===== src/rtl/robot_pkg.sv =====
// rtl/robot_pkg.sv - shared encodings for the wall-following robot controller
// Purpose: direction and cell-code encodings, default grid size, FSM states.
// Ports: none (package).
package robot_pkg;

  localparam int DEF_GRID_COLS = 20;
  localparam int DEF_GRID_ROWS = 15;

  localparam logic [1:0] DIR_N = 2'd0;
  localparam logic [1:0] DIR_E = 2'd1;
  localparam logic [1:0] DIR_S = 2'd2;
  localparam logic [1:0] DIR_W = 2'd3;

  localparam logic [1:0] CELL_FREE = 2'b00;
  localparam logic [1:0] CELL_WALL = 2'b01;
  localparam logic [1:0] CELL_DIRT = 2'b10;

  typedef enum logic [2:0] {
    ST_IDLE   = 3'd0,
    ST_REQ_L  = 3'd1,
    ST_EVAL_L = 3'd2,
    ST_REQ_F  = 3'd3,
    ST_EVAL_F = 3'd4,
    ST_ACT    = 3'd5
  } state_t;

endpackage


===== src/rtl/tick_gen.sv =====
// rtl/tick_gen.sv - enable-gated wrap counter producing the action tick
// Purpose: counts 0..TICK_CYCLES-1 while enable=1 and wraps; holds while enable=0.
// Ports:
//   clk    in  clock
//   rst_n  in  asynchronous active-low reset
//   enable in  1 = count, 0 = hold
//   tick   out high in the last count cycle while enabled
module tick_gen #(
  parameter int TICK_CYCLES = 8
) (
  input  logic clk,
  input  logic rst_n,
  input  logic enable,
  output logic tick
);

  localparam int CW = (TICK_CYCLES > 1) ? $clog2(TICK_CYCLES) : 1;
  localparam logic [CW-1:0] LAST = CW'(TICK_CYCLES - 1);

  logic [CW-1:0] cnt;

  always_ff @(posedge clk or negedge rst_n) begin
    if (!rst_n) begin
      cnt <= '0;
    end else if (enable) begin
      cnt <= (cnt == LAST) ? '0 : cnt + CW'(1);
    end
  end

  assign tick = enable && (cnt == LAST);

endmodule


===== src/rtl/robot_controller.sv =====
// rtl/robot_controller.sv - left-wall-following mover for the pipe-cleaning robot
// Purpose: once per tick probes the left cell, then (if blocked) the front cell,
//   through a 1-cycle-latency map port, and turns left+moves, moves, or turns right.
// Ports:
//   clock_50     in   system clock
//   reset_key    in   asynchronous active-low reset
//   enable       in   1 = tick counter runs
//   map_rd       out  one-cycle map read strobe
//   map_col/row  out  cell being read (held while map_rd=0)
//   map_data     in   cell code, valid the cycle after map_rd
//   robot_col/row/dir out  registered robot pose
//   clean_pulse  out  1-cycle pulse when a dirt cell is entered
//   step_count   out  saturating move counter
module robot_controller
  import robot_pkg::*;
#(
  parameter int         TICK_CYCLES = 12_500_000,
  parameter int         GRID_COLS   = DEF_GRID_COLS,
  parameter int         GRID_ROWS   = DEF_GRID_ROWS,
  parameter int         START_COL   = 1,
  parameter int         START_ROW   = 1,
  parameter logic [1:0] START_DIR   = 2'd1
) (
  input  logic        clock_50,
  input  logic        reset_key,
  input  logic        enable,
  output logic        map_rd,
  output logic [4:0]  map_col,
  output logic [3:0]  map_row,
  input  logic [1:0]  map_data,
  output logic [4:0]  robot_col,
  output logic [3:0]  robot_row,
  output logic [1:0]  robot_dir,
  output logic        clean_pulse,
  output logic [15:0] step_count
);

  state_t state, state_nxt;
  logic tick;

  tick_gen #(.TICK_CYCLES(TICK_CYCLES)) u_tick_gen (
    .clk    (clock_50),
    .rst_n  (reset_key),
    .enable (enable),
    .tick   (tick)
  );

  // Neighbour in the probe direction: left of heading while leaving IDLE,
  // straight ahead while leaving EVAL_L (the only two states that load a probe).
  logic [1:0] probe_dir;
  logic [4:0] nb_col;
  logic [3:0] nb_row;
  logic       nb_ok;

  always_comb begin
    probe_dir = (state == ST_IDLE) ? robot_dir - 2'd1 : robot_dir;
    nb_col    = robot_col;
    nb_row    = robot_row;
    nb_ok     = 1'b0;
    case (probe_dir)
      DIR_N: begin
        nb_ok  = (robot_row != 4'd0);
        nb_row = robot_row - 4'd1;
      end
      DIR_E: begin
        nb_ok  = (robot_col < 5'(GRID_COLS - 1));
        nb_col = robot_col + 5'd1;
      end
      DIR_S: begin
        nb_ok  = (robot_row < 4'(GRID_ROWS - 1));
        nb_row = robot_row + 4'd1;
      end
      default: begin
        nb_ok  = (robot_col != 5'd0);
        nb_col = robot_col - 5'd1;
      end
    endcase
  end

  // probe_ok remembers whether the cell being evaluated was inside the grid;
  // an out-of-grid probe is a wall regardless of what map_data carries.
  logic probe_ok;
  logic passable;
  assign passable = probe_ok && ((map_data == CELL_FREE) || (map_data == CELL_DIRT));

  logic load_probe, do_move, turn_left, turn_right;

  always_ff @(posedge clock_50 or negedge reset_key) begin
    if (!reset_key) state <= ST_IDLE;
    else            state <= state_nxt;
  end

  always_comb begin
    state_nxt  = state;
    load_probe = 1'b0;
    do_move    = 1'b0;
    turn_left  = 1'b0;
    turn_right = 1'b0;
    case (state)
      ST_IDLE: begin
        if (tick) begin
          state_nxt  = ST_REQ_L;
          load_probe = 1'b1;
        end
      end
      ST_REQ_L:  state_nxt = ST_EVAL_L;
      ST_EVAL_L: begin
        if (passable) begin
          do_move   = 1'b1;
          turn_left = 1'b1;
          state_nxt = ST_ACT;
        end else begin
          load_probe = 1'b1;
          state_nxt  = ST_REQ_F;
        end
      end
      ST_REQ_F:  state_nxt = ST_EVAL_F;
      ST_EVAL_F: begin
        if (passable) do_move    = 1'b1;
        else          turn_right = 1'b1;
        state_nxt = ST_ACT;
      end
      ST_ACT:    state_nxt = ST_IDLE;
      default:   state_nxt = ST_IDLE;
    endcase
  end

  // Pose registers load on the edge into ACT, so the new pose is visible
  // during ACT: 3 cycles after the tick for a left move, 5 otherwise.
  always_ff @(posedge clock_50 or negedge reset_key) begin
    if (!reset_key) begin
      map_rd      <= 1'b0;
      map_col     <= '0;
      map_row     <= '0;
      probe_ok    <= 1'b0;
      robot_col   <= 5'(START_COL);
      robot_row   <= 4'(START_ROW);
      robot_dir   <= START_DIR;
      clean_pulse <= 1'b0;
      step_count  <= '0;
    end else begin
      map_rd      <= load_probe && nb_ok;
      clean_pulse <= do_move && (map_data == CELL_DIRT);
      if (load_probe) begin
        probe_ok <= nb_ok;
        if (nb_ok) begin
          map_col <= nb_col;
          map_row <= nb_row;
        end
      end
      // map_col/map_row still hold the probed (in-grid) target when moving.
      if (do_move) begin
        robot_col <= map_col;
        robot_row <= map_row;
        if (step_count != 16'hFFFF) step_count <= step_count + 16'd1;
      end
      if (turn_left)       robot_dir <= robot_dir - 2'd1;
      else if (turn_right) robot_dir <= robot_dir + 2'd1;
    end
  end

endmodule


===== config.mk =====
export PLATFORM = asap7
export DESIGN_NAME = robot_controller
export DESIGN_NICKNAME = d
export VERILOG_FILES = /design/src/rtl/robot_pkg.sv /design/src/rtl/tick_gen.sv /design/src/rtl/robot_controller.sv
export SDC_FILE = /design/constraint.sdc
export NUM_CORES = 1
export LEC_CHECK = 0
export BUFFER_PORTS_ARGS = -buffer_cell BUFx2_ASAP7_75t_R
export CORE_MARGIN = 2.5
export CORE_UTILIZATION = 34
export CORNER = BC
export DETAILED_ROUTE_END_ITERATION = 16
export HOLD_SLACK_MARGIN = 10.0
export PLACE_DENSITY = 0.6
export SLEW_MARGIN = 30
export SYNTH_ARGS = -nofsm -noshare
export SYNTH_HDL_FRONTEND = slang
export SYNTH_SLANG_ARGS = --single-unit
export TNS_END_PERCENT = 30

===== constraint.sdc =====
# times in ps, capacitances in fF
create_clock -name clock_50 -period 400 [get_ports clock_50]
set_clock_uncertainty 5 [all_clocks]
set_input_delay 60 -clock clock_50 [delete_from_list [all_inputs] [get_ports clock_50]]
set_output_delay 60 -clock clock_50 [all_outputs]
set_load 0.5 [all_outputs]

==> impl_results.md, run 1 <==
- Wl on M2: a little under 400 µm
- Fmax: 3250 MHz
- Critical path capture point type: register
- Minimum clock period after layout: approximately 310 ps
- M3 routed WL: 450 µm
- Post-DP HPWL: 705 µm
- Layout Cells excl Fill: 545
- Post-CTS sizing: 0
- Die footprint: between 300 and 400 µm²
- Crit-path cells: AND3x1 > XNOR2x2 > OR2x2 > INVx1 > FAx1 > FAx1 > AND2x2 > AO21x1 > OR3x1 > OAI21x1
- Final Util: 41.2%
- M4 WL: 65 µm
- Hold_sp: map_data[1]
- R2R cell count: 10
- Clock root buffer: BUFx4
- H-tree depth: 3
- Total GRT Usage: 3.89%
- Outcome: finished clean
- WHS: 18.3 ps
- Peak VDD IR: 0.00425 V
- Cell Area, Synth: 51.9 µm²
- Pins Over Slew Limit: 0
- RePlAce Congestion: 0.532
- Pwr dens: 20,300 nW/µm²
- Pin count of the biggest net entering global routing: 50
- Worst rel slew slack: a little under half
- DR vias/cell: 6.04
- Worst-Margin Slew: 170 ps
- Clk buf depth: 2
- Worst-path fanout max: 10
- Hold Path Depth: 2
- Hold Fails Final Rpt: 0
- Worst Path Arrival: 336 ps
- CTS clk-pin slew, worst paths: 17 ps
- Starting Density: 34.7%
- Antenna-violating nets left: 0
- CP startpoint: state[2]
- Via count: 3,293
- CTS tree: done
- Count of buffers from port buffering: 42
- Core region area: 150 µm²
- Hold Crit Class: in2reg
- Max stage delay cell, worst path: DFFASRHQNx1
- Worst setup path class: reg2reg
- Diode count: 0
- Hold Buf Count CTS: 0
- Fraction of layout cells with a size suffix above 1: ~36%
- Post-synthesis cell type count: 31
- Die height: 17.4 µm
- Final setup violation count: 0
- Residual DRC: 0
- Unrepaired setup endpoints after global routing: false
- Number of synthesized register bits: 66
- DRC marker count from the first detailed-route iteration: between 100 and 150
- Tot Pwr: around 1.2 mW
- Highest Signal Layer: M5
- Final wirelength: 937 µm
- CP max stage delay: 62 ps
- Synthesis-to-finish area growth: 18.8%
- Nets: between 400 and 500
- Synth area leaders: DFFASRHQNx1 (48%), XNOR2x2 (8.6%), INVx1 (4.4%)
- Max Cap Viol: 0
- Placed Instances: 529
- CP startpoint kind: register
- Cell Rows: 45
- Pre-antenna DRT Iters: 4
- Critical Path Most Common Cell: FAx1
- First-pass GRT wire length: 1520 µm
- Clk Latency, worst-skew pair: 48 ps
- Syn. warnings: 1
- Die W: around 17 µm
- Sequential cell area fraction in the yosys report: 48.2%
- Clock sinks: 66
- Most frequent cells in the layout: DFFASRHQNx1 (66), TIEHIx1 (66), INVx1 (52)
- Setup_tns: 0 ps
- Global route overflow: 0
- Fin crit share: 77.0%
- Syn Area/Cell: between 0.15 and 0.2 µm²
- FF-to-FF Start: state[2]
- Yosys top cell by area: DFFASRHQNx1
- Worst EP required: 428 ps
- Share of the synthesized area in the top cell type: 48.2%
- Vias in the first global route: 3,056
- I/O pin cnt: 43
- Post-CTS setup repair buffer count: 0
- Wire per inst: 1.72 µm
- Total CTS buffers: 9
- Leak: 31.4 nW
- Mapped Cells: 338
final timing paths:
kind / endpoint / slack, ps
worst max-delay path: map_col[2] / 92
worst min-delay path: clean_pulse / 18
worst max register to register: map_col[2] / 92
worst min register to register: map_row[3] / 37
max in group asynchronous: u_tick_gen.cnt[21] / 265
min in group asynchronous: map_rd / 40
sequential cells by signal, summed over array words and instances, names as in the netlist:
register,cells
clean_pulse,1
map_col,5
map_rd,1
map_row,4
probe_ok,1
robot_col,5
robot_dir,2
robot_row,4
state,3
step_count,16
u_tick_gen.cnt,24
area by class of cell:
cell class	instances	area (µm²)
fill	765	87.9
sequential	66	25.0
multi-input combinational	211	23.9
timing repair buffer	44	3.24
tie	66	2.89
tap	90	2.62
inverter	52	2.27
clock buffer	13	1.47
clock inverter	3	0.262
critical path, delay by kind of cell, from the launching register on:
family,cells,cell delay [ps]
AO/OA/AOI/OAI,2,22
XOR/XNOR,1,37
adder cells (fa/ha/maj),2,59
buffers and inverters,1,10
flip-flops,1,62
AND/OR/NAND/NOR,4,96
routing by layer:
layer / up-vias / global-route usage [%]
M1: 1259 / -
M2: 1896 / 8.63
M3: 103 / 7.40
M4: 35 / 1.92
M5: 0 / 1.05
M6: 0 / 0
M7: - / 0
logic make-up after synthesis:
group           share of synthesized area (%)
simple gates                             21.5
other cells                            0.0842
buf+inv                                  5.67
xor+xnor                                 12.7
fa+ha+maj                                1.18
compound gates                           10.7
flops                                    48.2
cell usage after synthesis (all sizes together):
library cell	n
AND2	20
AND3	8
AND4	3
AO21	7
AOI21	5
BUF	8
DFFASRHQN	66
FA	3
INV	52
NAND2	20
NOR2	6
NOR3	3
OA21	20
OA211	3
OA31	2
OAI21	13
OR2	7
OR3	26
OR4	19
OR5	5
TIEHI	1
XNOR2	28
XOR2	13
through the flow:
step / setup slack, ps / cell area, µm²
5_1_grt: 82.5 / 61.7
3_3_place_gp: 93.5 / 60.0
2_1_floorplan: 110 / 54.8
6_report: 92.0 / 61.7
4_1_cts: 92.9 / 61.7
3_5_place_dp: 90.0 / 60.0
report_power, final:
part	internal [mW]	leakage, nW	switching, mW	total (mW)
Combinational	0.351	22.4	0.276	0.627
Clock	0.0925	1.35	0.0942	0.187
Sequential	0.333	7.66	0.103	0.436
Note: power is estimated with default switching activity, not from simulation.
==> run 2, diff against run 1 <==
- ABC_AREA: not set -> 1
- clock period: 400 -> 320 ps (I/O delays scaled with it)
==> run 2 against run 1 <==
Fmax up 6.6%. Die area up 11%. Register-to-register slack worse by 61 ps. Clock power up 15%. Utilization down 0.13 points. Design area up 14%. Global-route usage up 0.39 points. Routed wire length up 23%. Worst setup slack worse by 61 ps. Via count up 19%. Final cell count up 21%. Critical endpoint is now map_col[4].
==> impl_results.md, run 2 <==
- Starting Density: 35.1% (was 34.7%)
- Clock root buffer: BUFx4 (unchanged)
- Total CTS buffers: 9 (unchanged)
- Nets: 569 (was 458)
- Clock sinks: 66 (unchanged)
- Die W: 18.3 µm (was 17.4 µm)
- Fmax: 3460 MHz (was 3250 MHz)
- Crit-path cells: AND2x2 > NAND2x1 > NOR2x1 > AOI21x1 > NOR2x2 > FAx1 > INVx1 > AND3x1 > INVx1 > NAND2x1 > AND2x2 > NAND2x1 > XOR2x2 > OAI21x1 (was AND3x1 > XNOR2x2 > OR2x2 > INVx1 > FAx1 > FAx1 > AND2x2 > AO21x1 > OR3x1 > OAI21x1)
- Top FF cell, synth: DFFASRHQNx1 (unchanged)
- Worst-Margin Slew: 118 ps (was 170 ps)
- Hold_sp: enable (was map_data[1])
- Mapped Cells: 442 (was 338)
- FF-to-FF Start: state[1] (was state[2])
- Residual DRC: 0 (unchanged)
- Biggest register: u_tick_gen.cnt (unchanged)
- Critical R2R Capture: map_col[4] (was map_col[2])
- Cell Rows: 48 (was 45)
- Clk Latency, worst-skew pair: 48 ps (about the same)
- XOR/XNOR Fraction of Synth Area: 8.27% (was 12.7%)
- Die footprint: 335 µm² (was 301 µm²)
- DR vias/cell: 5.94 (was 6.04)
- Hold Path Depth: 2 (unchanged)
- Worst-path fanout max: 5 (was 10)
- Fraction of layout cells with a size suffix above 1: 23.5% (was 35.6%)
- Outcome: finished clean (unchanged)
- CTS clk-pin slew, worst paths: 16 ps (was 17 ps)
- Sequential cell area fraction in the yosys report: 41.5% (was 48.2%)
- Max Cap Viol: 0 (unchanged)
- Worst rel slew slack: 63.1% (was 46.9%)
- Peak VDD IR: 0.00220 V (was 0.00425 V)
- Syn Area/Cell: 0.136 µm² (was 0.154 µm²)
- Share of the synthesized area in the top cell type: 41.5% (was 48.2%)
- Critical Path Most Common Cell: NAND2x1 (was FAx1)
- CP startpoint kind: register (unchanged)
- Critical path capture point type: register (unchanged)
- Hold Crit Class: in2reg (unchanged)
- Async S/R FF share, synth: 100% (unchanged)
- Global route overflow: 0 (unchanged)
- Worst setup path class: reg2reg (unchanged)
- Worst Path Arrival: 317 ps (was 336 ps)
- CP Depth: 14 (was 10)
- Worst Path Buf+Inv: 2 (was 1)
- Worst EP required: 348 ps (was 428 ps)
- Max reg flops: 24 (unchanged)
- RePlAce Congestion: 0.548 (was 0.532)
- Fin crit share: 90.3% (was 77.0%)
- Cell Area, Synth: 60.3 µm² (was 51.9 µm²)
- Layout Cells excl Fill: 661 (was 545)
- Hold Fails Final Rpt: 0 (unchanged)
- Max stage delay cell, worst path: DFFASRHQNx1 (unchanged)
- Synth top cells by count: INVx1 (77), DFFASRHQNx1 (66), NAND2x1 (64) (was DFFASRHQNx1 (66), INVx1 (52), XNOR2x2 (28))
- R2R Setup Slk: 31 ps (was 92 ps)
- Synth area leaders: DFFASRHQNx1 (42%), NAND2x1 (9.3%), XOR2x2 (7.5%) (was DFFASRHQNx1 (48%), XNOR2x2 (8.6%), INVx1 (4.4%))
- Simple-Gate Fraction of Synth Area: 29.0% (was 21.5%)
- Minimum clock period after layout: 289 ps (was 308 ps)
- Wire per inst: 1.74 µm (was 1.72 µm)
- CTS tree: done (unchanged)
- Reg area: 25.0 µm² (unchanged)
- Worst Hold End: u_tick_gen.cnt[0] (was clean_pulse)
- Multi-input logic area: 30.7 µm² (was 23.9 µm²)
- Via count: 3,924 (was 3,293)
- Clk buf depth: 2 (unchanged)
- Final wirelength: 1150 µm (was 937 µm)
- Leak: 39.0 nW (was 31.4 nW)
- Number of synthesized register bits: 66 (unchanged)
- Pin count of the biggest net entering global routing: 31 (was 50)
- Commonest non-fill, non-tap cell in the layout: INVx1
- Total GRT Usage: 4.28% (was 3.89%)
- Count of buffers from port buffering: 42 (unchanged)
- Most common cell in the synthesized netlist: INVx1 (was DFFASRHQNx1)
- Pre-antenna DRT Iters: 2 (was 4)
- Post-synthesis cell type count: 34 (was 31)
- Synthesis-to-finish area growth: 17.0% (was 18.8%)
- R2R cell count: 14 (was 10)
- H-tree depth: 3 (unchanged)
- Post-CTS setup repair buffer count: 0 (unchanged)
- Largest family of logic cells by synthesized area: simple AND/OR/NAND/NOR gates (unchanged)
- I/O pin cnt: 43 (unchanged)
- Pins Over Slew Limit: 0 (unchanged)
- CP max stage delay: 53 ps (was 62 ps)
- Adder-cell share of the synthesized area: 1.02% (was 1.18%)
- Core region area: 171 µm² (was 150 µm²)
- First-pass GRT wire length: 1870 µm (was 1520 µm)
- Post-DP HPWL: 911 µm (was 705 µm)
- DRC marker count from the first detailed-route iteration: 78 (was 116)
- Vias in the first global route: 3,760 (was 3,056)
- Unrepaired setup endpoints after global routing: false (unchanged)
- Setup_tns: 0 ps (unchanged)
- Antenna-violating nets left: 0 (unchanged)
- Die height: 18.3 µm (was 17.4 µm)
- Compound-cell area share of the yosys netlist: 12.7% (was 10.7%)
- Regs by FF count: u_tick_gen.cnt (24), step_count (16) (unchanged)
- Pwr dens: 8200 nW/µm² (was 20,300 nW/µm²)
- Diode count: 0 (unchanged)
- Top Family by Delay on Critical Path: simple AND/OR/NAND/NOR gates (unchanged)
- Final setup violation count: 0 (unchanged)
- Placed Instances: 644 (was 529)
- Filler Cells Inserted: 905 (was 765)
- Most frequent cells in the layout: INVx1 (77), DFFASRHQNx1 (66), TIEHIx1 (66) (was DFFASRHQNx1 (66), TIEHIx1 (66), INVx1 (52))
- Syn. warnings: 1 (unchanged)
- Yosys top cell by area: DFFASRHQNx1 (unchanged)
## run 2: timing repair
item                                   in CTS  in global routing
hold buffers                                2                  0
resized for setup                           0                  0
endpoints found under the hold margin       2                  0
## run 2: kinds of logic after synthesis
family / Yosys count
fa+ha+maj: 3
xor+xnor: 31
compound gates: 70
other cells: 1
simple gates: 181
buf+inv: 90
flops: 66
## run 2: layout make-up
cell class              count  share of cell area (%)
clock inverters             4                   0.455
repair buffers             51                    5.42
flip-flops and latches     66                    35.5
tie cells                  66                    4.10
multi-input cells         285                    43.6
inverters                  82                    5.19
well taps                  96                    3.97
clock buffers              11                    1.74
## run 2: power by group
part           switching [mW]  internal (mW)  total, mW
sequential             0.0240          0.239      0.263
combinational          0.0539         0.0463      0.100
clock                   0.116         0.0991      0.215
## run 2: per-stage QoR
step	instance area, µm²	hold WS (ps)	worst slack (ps)	total power [mW]	utilization [%]
2_1_floorplan	63.1	17.2	45.3	0.352	-
3_3_place_gp	68.8	34.9	36.9	0.367	40.1
3_5_place_dp	68.8	35.5	33.4	0.369	40.1
4_1_cts	70.5	11.9	30.7	0.585	41.1
5_1_grt	70.5	10.2	18.3	0.601	41.1
6_report	70.5	14.1	31.1	0.578	41.1
## run 2: worst max-delay path by stage
stage / to / slack, ps / startpoint
global route: map_col[4] / 18 / state[1]
finish: map_col[4] / 31 / state[1]
global placement: map_col[4] / 37 / state[1]
CTS: map_col[4] / 31 / state[1]
floorplan: map_col[4] / 45 / state[1]
detailed placement: map_col[4] / 33 / state[1]
## run 2: layer usage
layer	wire [µm]	vias up	track usage (%)
M1	-	1559	-
M2	477	2159	9.45
M3	577	173	8.76
M4	75	33	1.69
M5	17	0	0.801
M6	0	0	0
M7	0	-	0
==> run 3, diff against run 2 <==
- CORE_UTILIZATION: 34 -> 60
- PLACE_DENSITY: 0.6 -> 0.89
==> run 3 against run 2 <==
Combinational power about the same. Routed wire length down 5.9%. Flip-flop and latch count stayed put. Via count increased by 3.2%. Largest cell class unchanged. Largest power group unchanged.
==> impl_results.md, run 3 (synthesis results as in run 2) <==
- Outcome: finished clean (unchanged)
- Clock root buffer: BUFx2 (was BUFx4)
- Max Cap Viol: 0 (unchanged)
- Worst EP required: 348 ps (about the same)
- Worst Path Buf+Inv: 2 (unchanged)
- Worst Path Arrival: 320 ps (was 317 ps)
- Worst-Margin Slew: 95.4 ps (was 118 ps)
- Count of buffers from port buffering: 42 (unchanged)
- Critical path capture point type: register (unchanged)
- CP max stage delay: 55 ps (was 53 ps)
- Clk buf depth: 2 (unchanged)
- Antenna-violating nets left: 0 (unchanged)
- Most frequent cells in the layout: INVx1 (77), DFFASRHQNx1 (66), TIEHIx1 (66) (unchanged)
- Total CTS buffers: 9 (unchanged)
- Dpl ws: 30.7 ps (was 33.4 ps)
- Die footprint: 226 µm² (was 335 µm²)
- CP startpoint kind: register (unchanged)
- Peak VDD IR: 0.00456 V (was 0.00220 V)
- Fin crit share: 91.4% (was 90.3%)
- M4 WL: 123 µm (was 75 µm)
- CTS tree: done (unchanged)
- Pins Over Slew Limit: 0 (unchanged)
- Residual DRC: 0 (unchanged)
- Total GRT Usage: 5.88% (was 4.28%)
- Hold Crit Class: in2reg (unchanged)
- Synthesis-to-finish area growth: 15.8% (was 17.0%)
- Regs by FF count: u_tick_gen.cnt (24), step_count (16) (unchanged)
- Clk Latency, worst-skew pair: 47 ps (was 48 ps)
- Minimum clock period after layout: 292 ps (was 289 ps)
- Diode count: 0 (unchanged)
- Vias in the first global route: 3,735 (was 3,760)
- Max reg flops: 24 (unchanged)
- Crit-path cells: AND2x2 > NAND2x1 > NOR2x1 > AOI21x1 > NOR2x2 > FAx1 > INVx1 > AND3x1 > INVx1 > NAND2x1 > AND2x2 > NAND2x1 > XOR2x2 > OAI21x1 (unchanged)
- Die height: 15.0 µm (was 18.3 µm)
- Cell Rows: 36 (was 48)
- Core region area: 96.6 µm² (was 171 µm²)
- Fmax: 3420 MHz (was 3460 MHz)
- Commonest non-fill, non-tap cell in the layout: INVx1 (unchanged)
- Final wirelength: 1080 µm (was 1150 µm)
- Setup_tns: 0 ps (unchanged)
- DRC marker count from the first detailed-route iteration: 61 (was 78)
- Fraction of layout cells with a size suffix above 1: 23.5% (unchanged)
- RePlAce Congestion: 0.586 (was 0.548)
- DR vias/cell: 6.36 (was 5.94)
- Max stage delay cell, worst path: DFFASRHQNx1 (unchanged)
- Final Util: 72.3% (was 41.1%)
- Nets: 568 (was 569)
- Filler Cells Inserted: 482 (was 905)
- Layout Cells excl Fill: 637 (was 661)
- Final setup violation count: 0 (unchanged)
- Via count: 4,050 (was 3,924)
- Global route overflow: 0 (unchanged)
- Post-CTS setup repair buffer count: 0 (unchanged)
- Biggest register: u_tick_gen.cnt (unchanged)
- Worst setup path class: reg2reg (unchanged)
- Worst-path fanout max: 5 (unchanged)
- Hold Fails Final Rpt: 0 (unchanged)
- First-pass GRT wire length: 1780 µm (was 1870 µm)
- Die W: 15.0 µm (was 18.3 µm)
- Setup ws final: 27.6 ps (was 31.1 ps)
- Top Family by Delay on Critical Path: simple AND/OR/NAND/NOR gates (unchanged)
- Leak: 39.0 nW (about the same)
- Wl on M2: 390 µm (was 477 µm)
- Pwr dens: 8380 nW/µm² (was 8200 nW/µm²)
- Starting Density: 62.4% (was 35.1%)
- CTS clk-pin slew, worst paths: 22 ps (was 16 ps)
- H-tree depth: 3 (unchanged)
- I/O pin cnt: 43 (unchanged)
- Clock sinks: 66 (unchanged)
- Unrepaired setup endpoints after global routing: false (unchanged)
- M3 routed WL: 539 µm (was 577 µm)
- Pin count of the biggest net entering global routing: 41 (was 31)
- Pre-antenna DRT Iters: 4 (was 2)
- Wire per inst: 1.70 µm (was 1.74 µm)
- Worst rel slew slack: 70.2% (was 63.1%)
- Post-DP HPWL: 861 µm (was 911 µm)
- Critical Path Most Common Cell: NAND2x1 (unchanged)
- Placed Instances: 619 (was 644)
==> run 3: metrics by stage <==
step / total power, mW / hold slack (ps) / cell area [µm²]
detailed placement: 0.367 / 34.8 / 68.0
global route: 0.604 / 12.0 / 69.8
global placement: 0.365 / 34.5 / 68.0
floorplan: 0.352 / 17.2 / 63.1
CTS: 0.587 / 13.3 / 69.8
finish: 0.585 / 15.0 / 69.8
==> run 3: metal layers <==
layer,share of wire (%),track usage (%)
M4,11,2.26
M6,0,0
M2,36,12.8
M3,50,12.1
M7,0,0
M5,2.4,1.30
==> run 3: layout make-up <==
| class | instances | area [µm²] | area share, % |
|---|---|---|---|
| repair buffers | 50 | 3.73 | 5.35 |
| well taps | 72 | 2.10 | 3.01 |
| multi-input cells | 285 | 30.7 | 44.1 |
| inverters | 82 | 3.66 | 5.24 |
| flip-flops and latches | 66 | 25.0 | 35.8 |
| clock buffers | 13 | 1.43 | 2.05 |
| clock inverters | 3 | 0.219 | 0.313 |
| tie cells | 66 | 2.89 | 4.14 |
==> run 3: where the power goes <==
part	internal (mW)	total, mW	switching (mW)
clock network	0.109	0.223	0.114
logic	0.0460	0.100	0.0541
registers	0.238	0.262	0.0237
==> run 3: what timing repair did <==
item | CTS | global route
resized for setup | 0 | 0
endpoints found under the hold margin | 10 | 0
hold buffers | 2 | 0
==> run 3: path summary, 6_finish.rpt <==
path,startpoint,endpoint,slack [ps],cells past startpoint
worst max-delay path,state[1],map_col[4],28,14
worst min-delay path,enable,u_tick_gen.cnt[0],15,2
worst max register to register,state[1],map_col[4],28,14
worst min register to register,probe_ok,probe_ok,35,1
max in group asynchronous,reset_key,u_tick_gen.cnt[1],207,3
min in group asynchronous,reset_key,map_rd,17,2
